<file path="src/rtl/alu_bcu_pkg.sv">
// Shared opcode encodings and default datapath width for the ALU/BCU slice.
// Latency: n/a (constants only).
// Backpressure: n/a.
package alu_bcu_pkg;

    localparam int DefaultWidth = 32;

    // ALU operation select codes (5-bit)
    localparam logic [4:0] AluAdd   = 5'h00;
    localparam logic [4:0] AluSub   = 5'h01;
    localparam logic [4:0] AluAnd   = 5'h02;
    localparam logic [4:0] AluOr    = 5'h03;
    localparam logic [4:0] AluXor   = 5'h04;
    localparam logic [4:0] AluNor   = 5'h05;
    localparam logic [4:0] AluSlt   = 5'h06;
    localparam logic [4:0] AluSltu  = 5'h07;
    localparam logic [4:0] AluSll   = 5'h08;
    localparam logic [4:0] AluSrl   = 5'h09;
    localparam logic [4:0] AluSra   = 5'h0A;
    localparam logic [4:0] AluPassB = 5'h0B;

    // Branch condition select codes (4-bit)
    localparam logic [3:0] BcuNone   = 4'h0;
    localparam logic [3:0] BcuBeq    = 4'h1;
    localparam logic [3:0] BcuBne    = 4'h2;
    localparam logic [3:0] BcuBlez   = 4'h3;
    localparam logic [3:0] BcuBgtz   = 4'h4;
    localparam logic [3:0] BcuBltz   = 4'h5;
    localparam logic [3:0] BcuBgez   = 4'h6;
    localparam logic [3:0] BcuAlways = 4'h7;

endpackage

</file>
<file path="src/rtl/branch_adder.sv">
// Branch target adder: pcPlus4 + (signImm << 2), wrapping at WIDTH bits.
// Latency: combinational, zero cycles.
// Backpressure: none; pure function of its inputs.
module branch_adder
    import alu_bcu_pkg::*;
#(
    parameter int WIDTH = DefaultWidth
) (
    input  logic [WIDTH-1:0] pcPlus4,
    input  logic [WIDTH-1:0] signImm,
    output logic [WIDTH-1:0] target
);

    // Word-aligned offset added to the next PC; carry out is dropped on purpose
    assign target = pcPlus4 + (signImm << 2);

endmodule

</file>
<file path="src/rtl/alu_bcu_unit.sv">
// ALU + branch condition unit + branch adder, with one registered ALU result.
// Latency: alu_result/zero/overflow/branch/branch_target combinational; alu_result_q 1 cycle.
// Backpressure: en=0 stalls (holds) alu_result_q, clr flushes it; ALU_SHIFT_EN enables SLL/SRL/SRA.
module alu_bcu_unit
    import alu_bcu_pkg::*;
#(
    parameter int WIDTH = DefaultWidth
) (
    input  logic             clk,
    input  logic             rst,
    input  logic [WIDTH-1:0] src_a,
    input  logic [WIDTH-1:0] src_b,
    input  logic [4:0]       sig_alu_control,
    output logic [WIDTH-1:0] alu_result,
    output logic             zero,
    output logic             overflow,
    input  logic             en,
    input  logic             clr,
    output logic [WIDTH-1:0] alu_result_q,
    input  logic [WIDTH-1:0] rd1,
    input  logic [WIDTH-1:0] rd2,
    input  logic [3:0]       sig_bcu_control,
    output logic             branch,
    input  logic [WIDTH-1:0] pc_plus_4,
    input  logic [WIDTH-1:0] sign_imm,
    output logic [WIDTH-1:0] branch_target
);

    localparam int MsbIdx = WIDTH - 1;

    logic [WIDTH-1:0] sumAb;
    logic [WIDTH-1:0] diffAb;
    logic             sltBit;
    logic             sltuBit;
    logic             addOvf;
    logic             subOvf;
    logic             rd1Neg;
    logic             rd1Zero;

    assign sumAb   = src_a + src_b;
    assign diffAb  = src_a - src_b;
    assign sltBit  = $signed(src_a) < $signed(src_b);
    assign sltuBit = src_a < src_b;

    // Signed overflow: same-sign operands (ADD) or opposite-sign operands (SUB)
    // producing a result whose sign differs from src_a.
    assign addOvf = (src_a[MsbIdx] == src_b[MsbIdx]) && (sumAb[MsbIdx]  != src_a[MsbIdx]);
    assign subOvf = (src_a[MsbIdx] != src_b[MsbIdx]) && (diffAb[MsbIdx] != src_a[MsbIdx]);

`ifdef ALU_SHIFT_EN
    logic [4:0] shamt;
    assign shamt = src_a[4:0];
`endif

    // ALU operation decode; unused codes (and shifts when disabled) give 0
    always_comb begin
        alu_result = '0;
        overflow   = 1'b0;
        case (sig_alu_control)
            AluAdd: begin
                alu_result = sumAb;
                overflow   = addOvf;
            end
            AluSub: begin
                alu_result = diffAb;
                overflow   = subOvf;
            end
            AluAnd:   alu_result = src_a & src_b;
            AluOr:    alu_result = src_a | src_b;
            AluXor:   alu_result = src_a ^ src_b;
            AluNor:   alu_result = ~(src_a | src_b);
            AluSlt:   alu_result = {{(WIDTH-1){1'b0}}, sltBit};
            AluSltu:  alu_result = {{(WIDTH-1){1'b0}}, sltuBit};
`ifdef ALU_SHIFT_EN
            AluSll:   alu_result = src_b << shamt;
            AluSrl:   alu_result = src_b >> shamt;
            AluSra:   alu_result = $unsigned($signed(src_b) >>> shamt);
`endif
            AluPassB: alu_result = src_b;
            default:  alu_result = '0;
        endcase
    end

    assign zero = (alu_result == '0);

    assign rd1Neg  = rd1[MsbIdx];
    assign rd1Zero = (rd1 == '0);

    // Branch condition decode; zero-compares treat rd1 as signed
    always_comb begin
        branch = 1'b0;
        case (sig_bcu_control)
            BcuNone:   branch = 1'b0;
            BcuBeq:    branch = (rd1 == rd2);
            BcuBne:    branch = (rd1 != rd2);
            BcuBlez:   branch = rd1Neg | rd1Zero;
            BcuBgtz:   branch = ~rd1Neg & ~rd1Zero;
            BcuBltz:   branch = rd1Neg;
            BcuBgez:   branch = ~rd1Neg;
            BcuAlways: branch = 1'b1;
            default:   branch = 1'b0;
        endcase
    end

    branch_adder #(
        .WIDTH (WIDTH)
    ) uBranchAdder (
        .pcPlus4 (pc_plus_4),
        .signImm (sign_imm),
        .target  (branch_target)
    );

    // Result register: reset beats flush beats load; stall holds the value
    always_ff @(posedge clk) begin
        if (rst) begin
            alu_result_q <= '0;
        end else if (clr) begin
            alu_result_q <= '0;
        end else if (en) begin
            alu_result_q <= alu_result;
        end
    end

endmodule

</file>
<file path="config.mk">
export PLATFORM = asap7
export DESIGN_NAME = alu_bcu_unit
export DESIGN_NICKNAME = d
export VERILOG_FILES = /design/src/rtl/alu_bcu_pkg.sv /design/src/rtl/branch_adder.sv /design/src/rtl/alu_bcu_unit.sv
export SDC_FILE = /design/constraint.sdc
export NUM_CORES = 1
export LEC_CHECK = 0
export BUFFER_PORTS_ARGS = -buffer_cell BUFx2_ASAP7_75t_R
export CAP_MARGIN = 5
export CORE_MARGIN = 3
export CORE_UTILIZATION = 35
export CORNER = WC
export CTS_CLUSTER_SIZE = 40
export DETAILED_ROUTE_END_ITERATION = 10
export GPL_ROUTABILITY_DRIVEN = 0
export GPL_TIMING_DRIVEN = 0
export HOLD_SLACK_MARGIN = 3.0
export PLACE_DENSITY = 0.55
export REMOVE_ABC_BUFFERS = 1
export SKIP_LAST_GASP = 1
export SYNTH_ARGS = -nofsm -noshare
export SYNTH_HDL_FRONTEND = slang
export SYNTH_SLANG_ARGS = --single-unit
</file>
<file path="constraint.sdc">
# times in ps, capacitances in fF
create_clock -name clk -period 1480 [get_ports clk]
set_input_delay 296 -clock clk [delete_from_list [all_inputs] [get_ports clk]]
set_output_delay 296 -clock clk [all_outputs]
set_load 10 [all_outputs]
</file>
Yosys cells after proc, flatten, opt, wreduce, memory -nomap -nowiden
Index checks and enable logic that the tools add are counted.
{"block": "totals", "regBits": 32, "latch_bits": 0, "mem_bits_rw": 0, "rom_bits": 0, "input_bits": 205, "out_inout_bits": 99, "memories": 0}
{"block": "classes", "addsub": 3, "mul": 0, "div": 0, "n_lt_le_gt_ge": 2, "eq_ne": 21, "n_shift": 0, "n_mux": 3, "bitwise_logic": 8, "reduce_logical": 6}
{"operator": "32-bit case mux with 9 select lines", "count": 1}
{"operator": "32-bit adder", "count": 2}
{"operator": "32-bit logical NOT", "count": 2}
{"operator": "32-bit less-than comparator", "count": 2}
{"operator": "32-bit bitwise AND", "count": 1}
{"operator": "32-bit == test", "count": 1}
{"operator": "32-bit != test", "count": 1}
{"operator": "32-bit inverter", "count": 1}
{"operator": "32-bit bitwise OR", "count": 1}
{"operator": "32-bit subtractor", "count": 1}
{"operator": "32-bit bitwise XOR", "count": 1}
{"operator": "5-bit by 3-bit == test with 1-bit output (second input constant)", "count": 4}
{"operator": "4-bit by 3-bit == test with 1-bit output (second input constant)", "count": 4}
{"operator": "5-bit by 2-bit == test with 1-bit output (second input constant)", "count": 2}
{"operator": "4-bit by 2-bit == test with 1-bit output (second input constant)", "count": 2}
{"operator": "1-bit case mux with 7 select lines", "count": 1}
{"operator": "5-bit by 1-bit == test with 1-bit output (second input constant)", "count": 1}
{"operator": "5-bit by 4-bit == test with 1-bit output (second input constant)", "count": 1}
{"operator": "5-bit logical NOT", "count": 1}
{"operator": "4-bit by 1-bit == test with 1-bit output (second input constant)", "count": 1}
{"operator": "1-bit != test", "count": 3}
{"operator": "1-bit logical AND", "count": 2}
{"operator": "1-bit inverter", "count": 2}
{"operator": "1-bit case mux with 2 select lines", "count": 1}
{"operator": "4 further kinds", "count": 4}

Logic depth before layout (Yosys ltp)
Gate-level depths: netlist (run 1).
{"block": "depth", "ltp_word": 4, "mapped_depth": 16, "ltp_nobuf": 15}

Modules after synthesis
From an unflattened synthesis (run 1), not the netlist that was laid out.
{"block": "hier_totals", "hier_cells": 1501, "hier_area_um2": 165.600}
{"module": "alu_bcu_unit", "n_inst": 1, "cells_per_inst": 1228, "area_per_inst_um2": 134.049}
{"module": "branch_adder", "n_inst": 1, "cells_per_inst": 273, "area_per_inst_um2": 31.551}

Worst setup path before layout (run 1)
No wires, ideal clock.
{"block": "synth_timing", "kind": "input -> output", "startpoint": "input port src_a[12]", "endpoint": "output port zero", "arrival_time_ps": 1075.6, "t_required_ps": 1184.0, "setup_slack_ps": 108.4, "cell_stages": 16, "path_cell_list": "BUFx3 > XOR2x2 > NOR2x1 > AO32x1 > AO221x1 > AO221x1 > AOI21x1 > OA21x2 > MAJx2 > MAJx2 > FAx1 > AO221x1 > AO221x1 > BUFx3 > NOR2x1 > AND5x2"}
{"block": "synth_between", "word_cells_on_any_way": 10}
{"item": "from (decl)", "line": "alu_bcu_unit.sv:11", "text": "input logic [WIDTH-1:0] src_a,"}
{"item": "32-bit subtractor / 32-bit adder (equally long branches)", "line": "alu_bcu_unit.sv:41, alu_bcu_unit.sv:40"}
{"item": "32-bit case mux with 9 select lines (*)", "line": "alu_bcu_unit.sv:59", "text": "case (sig_alu_control)"}
{"item": "named net alu_result[31]", "line": "alu_bcu_unit.sv:14", "text": "output logic [WIDTH-1:0] alu_result,"}
{"item": "32-bit logical NOT (*)", "line": "alu_bcu_unit.sv:84", "text": "assign zero = (alu_result == '0);"}
{"item": "to (decl)", "line": "alu_bcu_unit.sv:15", "text": "output logic zero,"}
The timed path passes the listed nets; every way through them passes the cells marked *.

Worst setup path in the final report (run 1)
{"block": "layout_timing", "startpoint": "input port src_a[11]", "endpoint": "output port zero"}
{"block": "layout_between", "elab_chain_cells": 4, "word_cells_on_any_way": 10}
{"item": "branches (longest 2 deep; another with 32-bit subtractor)"}
{"item": "32-bit case mux with 9 select lines (*)", "line": "alu_bcu_unit.sv:59"}
{"item": "32-bit logical NOT (*)", "line": "alu_bcu_unit.sv:84"}
Mark *: on every way between the ends.

==> impl_metrics.py, run 1 <==
metrics = {
    "status": {
        "status": "finished, final reports clean",
    },
    "final_layout": {
        "drive_gt1_share_pct": 53.5,
        "fill_cells": 2330,
        "multi_input_area_um2": 129,
        "area_delta_synth_final_pct": 13.3,
        "largest_reg_flops": 32,
        "fin_nets": 1830,
        "reg.largest.list": "alu_result_q: 32 flops",
        "diodes": 0,
        "top_register": "alu_result_q",
        "ff_latch_area_um2": 9.33,
    },
    "drt": {
        "drcViolationCount": 0,
        "wl_per_cell_um": 2.97,
        "dr_wl_m3_um": 2250,
        "m4_length_um": 827,
        "vias": 13979,
        "first_pass_iters": 4,
        "postRouteAntennaNets": 0,
        "m2_length_um": 1820,
        "drt_iter0_markers": 286,
        "vias_per_cell": 7.88,
        "postRouteWirelength_um": 5260,
    },
    "placed_design": {
        "io_buffers": 297,
        "dpl.hpwl_um": 4570,
        "dp_slack_ps": 26.9,
    },
    "run": {
        "cap_violations": 0,
    },
    "power": {
        "peakVddDrop_mv": 0.922,
        "p_per_area_mw_per_mm2": 1020,
        "p_leak_nw": 2010,
    },
    "timing": {
        "fin_skew_ps": 0,
        "setup_viol": 0,
        "hold_viol": 0,
        "maxSlewHeadroom_pct": 12.8,
        "slew_viol_final": 0,
        "rsz0062_at_grt": "false",
        "setup_tns_ps": 0,
        "worst_pin_slew_ps": 279,
        "finalCritPeriodShare_pct": 98.8,
        "layout_setup_ws_ps": 17.7,
        "period_needed_ps": 1462,
        "fmax_mhz": 684,
    },
    "global_route": {
        "track_usage_pct": 8.19,
        "grt_pass1_wl_um": 7560,
        "grt_max_degree": 37,
        "overflow": 0,
        "grt_pass1_vias": 12842,
    },
    "clock_network": {
        "clock_path_buffers": 2,
        "clock_sinks": 32,
        "cts_setup_buffers": 0,
        "cts_buffers": 5,
        "root_buffer": "BUFx4",
        "cts.clk_slew.worst_paths_ps": 30,
        "cts.htree.levels": 2,
        "postCtsResizedCells": 0,
        "clk_latency_ps": 79,
        "hold_buffers": 0,
        "cts_tree": "built",
    },
    "critical_path": {
        "critPathArrivalTime_ps": 1166,
        "cp_max_fo": 13,
        "end_kind": "primary output",
        "cp-start-kind": "input port",
        "worst_ep_required_time_ps": 1184,
        "criticalPathCategory": "input port to primary output",
    },
    "logic_synthesis": {
        "yosys.area.top_type_share_pct": 10.2,
        "synth_ff_type": "DFFHQNx1",
        "ys_warn_count": 1,
        "syn_area_um2": 154,
        "syn_avg_cell_area_um2": 0.109,
        "ys_seq_elements": 32,
        "synth_area_leader_cell": "XOR2x2",
        "yosysSeqAreaShare_pct": 6.04,
        "synth_cell_types": 49,
        "async_reset_ff_share_pct": 0,
        "syn-instance-count": 1418,
        "ys_top_cells_by_area": "XOR2x2 10%, AO21x1 8.0%, AND2x2 7.9%",
    },
    "floorplan": {
        "dieHeight_um": 27.0,
        "core_area_um2": 430,
        "dieArea_um2": 729,
        "initial_utilization_pct": 35.9,
        "die_x_um": 27.0,
        "rows": 76,
        "io_pins": 304,
    },
    "worst_hold_path": {
        "hold_class": "flop to flop",
    },
}
-- through the flow --
step / util, % / hold WS (ps) / total power [mW] / instance area, µm² / std cells
CTS: 40.7 / 115 / 0.179 / 175 / 1773
global route: 40.7 / 118 / 0.185 / 175 / 1773
global placement: 39.8 / 114 / 0.165 / 171 / 1745
floorplan: - / 122 / 0.131 / 145 / 1296
detailed placement: 40.5 / 114 / 0.166 / 174 / 1766
finish: 40.7 / 115 / 0.178 / 175 / 1773
-- Yosys cell counts (4+ instances only) --
| cell type | number |
|---|---|
| BUFx2 | 104 |
| AOI21x1 | 37 |
| AND4x1 | 21 |
| OR2x2 | 25 |
| AOI221x1 | 12 |
| AO211x2 | 6 |
| INVx1 | 134 |
| NOR2x1 | 51 |
| OAI22x1 | 9 |
| BUFx6f | 6 |
| OR3x1 | 37 |
| XOR2x2 | 98 |
| AND5x1 | 6 |
| AO222x2 | 11 |
| NAND2x1 | 88 |
| OA22x2 | 5 |
| FAx1 | 4 |
| XNOR2x2 | 37 |
| BUFx3 | 11 |
| AND2x2 | 140 |
| NAND3x1 | 4 |
| OR4x1 | 24 |
| AO22x1 | 5 |
| AO31x2 | 11 |
| OA21x2 | 47 |
| AO221x1 | 32 |
| OA211x2 | 64 |
| AOI211x1 | 9 |
| AND3x1 | 51 |
| OAI21x1 | 28 |
| AO32x1 | 13 |
| OA221x2 | 5 |
| OR5x1 | 8 |
| MAJx2 | 79 |
| AO21x1 | 141 |
| DFFHQNx1 | 32 |
-- metal layers --
| metal | track usage (%) | vias to the layer above |
|---|---|---|
| M7 | 0 | - |
| M3 | 15.1 | 848 |
| M4 | 5.49 | 147 |
| M2 | 16.3 | 7560 |
| M6 | 0 | 0 |
| M5 | 3.47 | 2 |
| M1 | - | 5422 |
-- path summary, 6_finish.rpt --
path              depth (start not counted)                    startpoint                           end  slack, ps
setup / recovery                         16                     src_a[11]                          zero         18
hold / removal                            2  alu_result_q[7]$_SDFFE_PP0P_  alu_result_q[7]$_SDFFE_PP0P_        115
setup reg to reg                          3  alu_result_q[0]$_SDFFE_PP0P_  alu_result_q[0]$_SDFFE_PP0P_       1301
hold reg to reg                           2  alu_result_q[7]$_SDFFE_PP0P_  alu_result_q[7]$_SDFFE_PP0P_        115
-- power by group --
| part | switching (mW) | internal [mW] | total (mW) | leakage [nW] |
|---|---|---|---|---|
| logic | 0.0829 | 0.0582 | 0.143 | 1920 |
| clock network | 0.00678 | 0.00668 | 0.0135 | 12.0 |
| registers | 0.000526 | 0.0213 | 0.0219 | 84.8 |
-- final cells by class --
cell class	count	area share, %
repair buffers	318	14.2
well taps	152	2.53
inverters	137	3.47
clock buffers	7	0.425
flip-flops and latches	32	5.33
multi-input cells	1127	74.0
-- cell families (layout without fill, tap and decap cells) --
group	Yosys count	in the layout	synth area share [%]
and+or+nand+nor	464	464	27.7
DFF	32	32	6.04
AOI/OAI and AO/OA	443	443	34.7
adders and majority gates	83	83	7.24
buffers and inverters	259	462	10.1
xor gates and xnor gates	137	137	14.2
-- cells in the final DEF (no fill, tap or decap), types with 11 or more instances in the layout --
| cell type | netlist | routed |
|---|---|---|
| XNOR2x2 | 37 | 37 |
| OAI21x1 | 28 | 28 |
| NOR2x1 | 51 | 51 |
| OA21x2 | 47 | 47 |
| AND3x1 | 51 | 51 |
| AOI21x1 | 37 | 37 |
| INVx1 | 134 | 133 |
| AOI221x1 | 12 | 12 |
| OR3x1 | 37 | 37 |
| OR4x1 | 24 | 24 |
| XOR2x2 | 98 | 98 |
| MAJx2 | 79 | 79 |
| AND4x1 | 21 | 21 |
| AO222x2 | 11 | 11 |
| AO32x1 | 13 | 13 |
| OA211x2 | 64 | 64 |
| OR2x2 | 25 | 25 |
| DFFHQNx1 | 32 | 32 |
| AO221x1 | 32 | 32 |
| BUFx6f | 6 | 19 |
| AO21x1 | 141 | 141 |
| NAND2x1 | 88 | 88 |
| AO31x2 | 11 | 11 |
| AND2x2 | 140 | 140 |
| BUFx2 | 104 | 297 |
-- critical path, cell delays in order --
cell     delay [ps]
BUFx2            51
XOR2x2           78
NOR2x1           41
AO32x1           73
AO221x1          61
AO221x1          52
AOI21x1          56
OA21x2           57
MAJx2            37
MAJx2            41
FAx1             61
AO221x1          50
AO221x1          61
NOR2x1           24
AND5x2           61
BUFx2            60
(Power assumes the default switching activity.)
==> run 2, diff against run 1 <==
PLACE_DENSITY = 0.54   (was 0.55)
SYNTH_HIERARCHICAL = 1   (was default)
SYNTH_MINIMUM_KEEP_SIZE = 0   (was default)
==> impl_metrics.py, run 2 <==
metrics = {
    "status": {
        "status": "finished, final reports clean",
    },
    "logic_synthesis": {
        "ys_top_cells_by_area": "XNOR2x2 9.2%, AO21x1 8.2%, XOR2x2 7.9%",
        "synth_ff_type": "DFFHQNx1",
        "syn-instance-count": 1501,
        "syn_area_um2": 166,
        "syn_avg_cell_area_um2": 0.110,
        "synth_cell_types": 52,
        "synth_area_leader_cell": "XNOR2x2",
        "ys_seq_elements": 32,
        "yosysMostFrequentCell": "AO21x1",
        "yosys.area.top_type_share_pct": 9.20,
        "ys_warn_count": 33,
        "yosysSeqAreaShare_pct": 5.63,
        "async_reset_ff_share_pct": 0,
        "synthTopCellsByCount": "155 x AO21x1, 129 x INVx1, 128 x AND2x2",
    },
    "floorplan": {
        "dieHeight_um": 27.8,
        "dieArea_um2": 770,
        "die_x_um": 27.8,
        "rows": 79,
        "core_area_um2": 463,
        "initial_utilization_pct": 35.8,
        "io_pins": 304,
    },
    "drt": {
        "m4_length_um": 782,
        "m2_length_um": 2170,
        "first_pass_iters": 5,
        "drt_iter0_markers": 425,
        "vias": 15065,
        "wl_per_cell_um": 3.03,
        "postRouteAntennaNets": 0,
        "drcViolationCount": 0,
        "postRouteWirelength_um": 5580,
        "vias_per_cell": 8.17,
        "dr_wl_m3_um": 2230,
        "maxUsedRoutingLayer": "M5",
    },
    "placed_design": {
        "dpl.hpwl_um": 4830,
        "dp.cells": 1836,
        "place_area_um2": 184,
        "io_buffers": 297,
    },
    "final_layout": {
        "top_register": "alu_result_q",
        "drive_gt1_share_pct": 53.1,
        "largest_reg_flops": 32,
        "area_delta_synth_final_pct": 11.6,
        "final_common_cell": "BUFx2",
        "fin_nets": 1893,
        "reg.largest.list": "alu_result_q: 32 flops",
        "final_cell_mix": "297 x BUFx2, 155 x AO21x1, 128 x INVx1, 128 x AND2x2, 95 x XNOR2x2",
        "postLayoutCellArea_um2": 185,
        "diodes": 0,
        "layout.cells.non_filler": 1843,
    },
    "critical_path": {
        "end_kind": "primary output",
        "cp-endpoint": "zero",
        "worst-path-buf-inv": 3,
        "max_stage_delay_ps": 69,
        "worst-path-stages": 15,
        "cp-start-kind": "input port",
        "critPathLaunch": "src_a[0]",
        "criticalPathCategory": "input port to primary output",
        "r2r-start": "alu_result_q[30]$_SDFFE_PP0P_",
        "regToRegSetupSlack_ps": 1305,
        "cp_max_fo": 5,
        "r2r-end": "alu_result_q[30]$_SDFFE_PP0P_",
        "worstPathCellList": "BUFx2 > INVx1 > AND2x2 > FAx1 > MAJx2 > OA211x2 > AOI221x1 > AO21x2 > XNOR2x2 > OA222x2 > AND5x2 > AND4x1 > AND5x1 > AND4x2 > BUFx2",
        "crit_family": "simple AND/OR/NAND/NOR gates",
        "r2r_cells": 3,
        "slowest_stage": "AO21x2",
        "worst_ep_required_time_ps": 1184,
        "cp_common_cell": "BUFx2",
        "critPathArrivalTime_ps": 1081,
    },
    "clock_network": {
        "postCtsResizedCells": 0,
        "cts.clk_slew.worst_paths_ps": 21,
        "hold_buffers": 0,
        "cts_setup_buffers": 0,
        "root_buffer": "BUFx8",
        "clk_latency_ps": 66,
        "cts_buffers": 5,
        "clock_path_buffers": 2,
        "cts.htree.levels": 2,
        "clock_sinks": 32,
        "cts_tree": "built",
    },
    "power": {
        "p_total_mw": 0.189,
        "p_leak_nw": 2130,
        "peakVddDrop_mv": 0.856,
        "p_per_area_mw_per_mm2": 1020,
    },
    "global_route": {
        "track_usage_pct": 8.14,
        "grt_pass1_wl_um": 7950,
        "grt_max_degree": 33,
        "overflow": 0,
        "grt_pass1_vias": 13408,
    },
    "timing": {
        "fin_skew_ps": 0,
        "slew_viol_final": 0,
        "setup_viol": 0,
        "period_needed_ps": 1377,
        "rsz0062_at_grt": "false",
        "maxSlewHeadroom_pct": 14.3,
        "hold_viol": 0,
        "setup_tns_ps": 0,
        "hold_ws_ps": 115,
        "finalCritPeriodShare_pct": 93.0,
        "fmax_mhz": 726,
        "worst_pin_slew_ps": 274,
    },
    "run": {
        "cap_violations": 0,
    },
    "worst_hold_path": {
        "hold_class": "flop to flop",
    },
}
-- run 2: changes by cell type in the layout (fill, tap and decap cells not counted), sizes merged, moves of 14 or more --
cell   before  now
AND4       21   39
AO21      141  158
AO22        5   24
AO221      32   48
AOI21      37   23
OAI21      28   13
XNOR2      39   98
XOR2       98   84
-- run 2: kinds of logic (layout without fill, tap and decap cells) --
logic type	Yosys count	in the layout	share of synthesized area [%]
adders and majority gates	79	79	6.39
xor gates and xnor gates	182	182	17.7
and+or+nand+nor	479	479	27.0
AOI/OAI and AO/OA	463	463	33.4
DFF	32	32	5.63
buffers and inverters	266	450	9.87
-- run 2: area by class of cell --
class	instances	area (µm²)
fill	2484	278
inverter	130	5.72
multi-input combinational	1203	140
timing repair buffer	313	24.1
sequential	32	9.33
clock buffer	7	1.11
tap	158	4.61
-- run 2: worst min-delay path by stage --
stage	startpoint	to	slack [ps]	depth (start not counted)
2_1_floorplan	alu_result_q[1]$_SDFFE_PP0P_	alu_result_q[1]$_SDFFE_PP0P_	122	2
3_3_place_gp	alu_result_q[14]$_SDFFE_PP0P_	alu_result_q[14]$_SDFFE_PP0P_	114	2
3_5_place_dp	alu_result_q[27]$_SDFFE_PP0P_	alu_result_q[27]$_SDFFE_PP0P_	113	2
4_1_cts	alu_result_q[27]$_SDFFE_PP0P_	alu_result_q[27]$_SDFFE_PP0P_	115	2
5_1_grt	alu_result_q[27]$_SDFFE_PP0P_	alu_result_q[27]$_SDFFE_PP0P_	117	2
6_report	alu_result_q[25]$_SDFFE_PP0P_	alu_result_q[25]$_SDFFE_PP0P_	115	2
-- run 2: per-layer routing --
| metal | GRT usage (%) | up-vias |
|---|---|---|
| M1 | - | 5709 |
| M2 | 18.5 | 8266 |
| M3 | 13.8 | 926 |
| M4 | 4.46 | 164 |
| M5 | 3.47 | 0 |
| M6 | 0 | 0 |
| M7 | 0 | - |
-- run 2: tightest hold or removal path: cells and delay by family (launching register included) --
family          cells  cell delay [ps]
flops               1               71
compound gates      1               47
buf+inv             1               15
-- run 2: report_power, final --
group          internal (mW)  leakage, nW  switching, mW
Clock                 0.0109         20.3        0.00693
Combinational         0.0642         2020         0.0833
Sequential            0.0212         84.4       0.000441
-- run 2: through the flow --
stage	util, %	worst slack [ps]
after detailed placement	39.7	113
final	39.9	103
after global placement	39.1	33.7
after floorplan	-	170
after CTS	39.9	108
after global routing	39.9	87.2
==> run 3, diff against run 2 <==
CORE_UTILIZATION = 57   (was 35)
HOLD_SLACK_MARGIN = default   (was 3.0)
PLACE_DENSITY = 0.82   (was 0.54)
==> impl_metrics.py, run 3 (synthesis results as in run 2) <==
metrics = {
    "final_layout": {
        "largest_reg_flops": 32,
        "area_delta_synth_final_pct": 10.5,
        "reg.largest.list": "alu_result_q: 32 flops",
        "multi_input_area_um2": 140,
        "final_common_cell": "BUFx2",
        "diodes": 0,
        "ff_latch_area_um2": 9.33,
        "final_cell_mix": "298 x BUFx2, 155 x AO21x1, 128 x INVx1, 128 x AND2x2, 95 x XNOR2x2",
        "fin_nets": 1889,
        "drive_gt1_share_pct": 53.0,
        "layout.cells.non_filler": 1806,
        "fill_cells": 1567,
        "top_register": "alu_result_q",
    },
    "floorplan": {
        "rows": 62,
        "core_area_um2": 285,
        "dieArea_um2": 531,
        "dieHeight_um": 23.0,
        "initial_utilization_pct": 58.2,
        "io_pins": 304,
        "die_x_um": 23.0,
    },
    "timing": {
        "hold_ws_ps": 114,
        "slew_viol_final": 0,
        "worst_pin_slew_ps": 295,
        "setup_tns_ps": 0,
        "period_needed_ps": 1399,
        "rsz0062_at_grt": "false",
        "layout_setup_ws_ps": 80.6,
        "setup_viol": 0,
        "fmax_mhz": 715,
        "finalCritPeriodShare_pct": 94.6,
        "maxSlewHeadroom_pct": 7.66,
        "fin_skew_ps": 0,
        "hold_viol": 0,
    },
    "drt": {
        "postRouteWirelength_um": 5060,
        "dr_wl_m3_um": 2100,
        "drcViolationCount": 0,
        "drt_iter0_markers": 354,
        "first_pass_iters": 4,
        "vias_per_cell": 8.27,
        "postRouteAntennaNets": 0,
        "m2_length_um": 1590,
        "vias": 14944,
        "m4_length_um": 930,
        "wl_per_cell_um": 2.80,
    },
    "run": {
        "cap_violations": 0,
    },
    "placed_design": {
        "dp_slack_ps": 89.3,
        "dp.cells": 1798,
        "io_buffers": 297,
        "dpl.hpwl_um": 4380,
    },
    "power": {
        "p_leak_nw": 2100,
        "peakVddDrop_mv": 0.621,
        "p_per_area_mw_per_mm2": 1010,
    },
    "global_route": {
        "grt.m4_usage_pct": 6.54,
        "grt_max_degree": 33,
        "grt.busiest_layer": "M2",
        "overflow": 0,
        "grtUsagem3_pct": 19.2,
        "use_m2_pct": 22.1,
        "track_usage_pct": 10.8,
        "grt_pass1_wl_um": 7380,
        "grt_pass1_vias": 13355,
    },
    "clock_network": {
        "hold_buffers": 0,
        "cts_buffers": 5,
        "cts_setup_buffers": 0,
        "clk_latency_ps": 79,
        "cts.clk_slew.worst_paths_ps": 31,
        "clock_sinks": 32,
        "cts_tree": "built",
        "postCtsResizedCells": 0,
        "cts.htree.levels": 2,
        "clock_path_buffers": 2,
        "root_buffer": "BUFx4",
    },
    "critical_path": {
        "criticalPathCategory": "input port to primary output",
        "worst_ep_required_time_ps": 1184,
        "cp-start-kind": "input port",
        "end_kind": "primary output",
        "critPathArrivalTime_ps": 1103,
        "cp_max_fo": 11,
        "r2r_cells": 3,
    },
    "status": {
        "status": "finished, final reports clean",
    },
    "worst_hold_path": {
        "hold_class": "flop to flop",
        "min_path_cells": 2,
    },
}
-- run 3: metrics by stage --
stage / utilization [%] / area, µm² / total power, mW
floorplan: - / 155 / 0.136
global placement: 63.3 / 180 / 0.169
detailed placement: 64.0 / 182 / 0.171
CTS: 64.3 / 183 / 0.185
global route: 64.3 / 183 / 0.191
finish: 64.3 / 183 / 0.185
-- run 3: worst paths after layout --
| check | from | endpoint | slack, ps |
|---|---|---|---|
| worst max-delay path | sig_alu_control[2] | zero | 81 |
| worst min-delay path | alu_result_q[25]$_SDFFE_PP0P_ | alu_result_q[25]$_SDFFE_PP0P_ | 114 |
| worst max register to register | alu_result_q[30]$_SDFFE_PP0P_ | alu_result_q[30]$_SDFFE_PP0P_ | 1302 |
| worst min register to register | alu_result_q[25]$_SDFFE_PP0P_ | alu_result_q[25]$_SDFFE_PP0P_ | 114 |
-- run 3: layer usage --
metal | share of wire (%) | vias to the layer above
M3 | 42 | 1214
M1 | - | 5703
M4 | 18 | 210
M2 | 31 | 7817
M5 | 8.5 | 0
M7 | 0 | -
M6 | 0 | 0
-- run 3: area by class of cell --
cell class	count	area share (%)
Multi-Input combinational cell	1203	76.5
Timing Repair Buffer	309	12.9
Sequential cell	32	5.10
Inverter	130	3.12
Tap cell	124	1.98
Clock buffer	7	0.430
Clock inverter	1	0.0398
-- run 3: report_power, final --
part,total [mW],internal [mW],switching [mW]
registers,0.0217,0.0211,0.000443
clock network,0.0146,0.00770,0.00688
logic,0.149,0.0641,0.0827
-- run 3: worst max-delay path, stage by stage --
cell	delay, ps
BUFx2	47
NOR3x2	45
AND3x1	81
BUFx6f	58
BUFx6f	37
AND2x2	33
OR5x1	69
AO221x1	61
NOR2x1	22
AND5x2	62
AND5x2	61
AND4x1	47
AND5x1	62
AND4x2	52
BUFx2	61
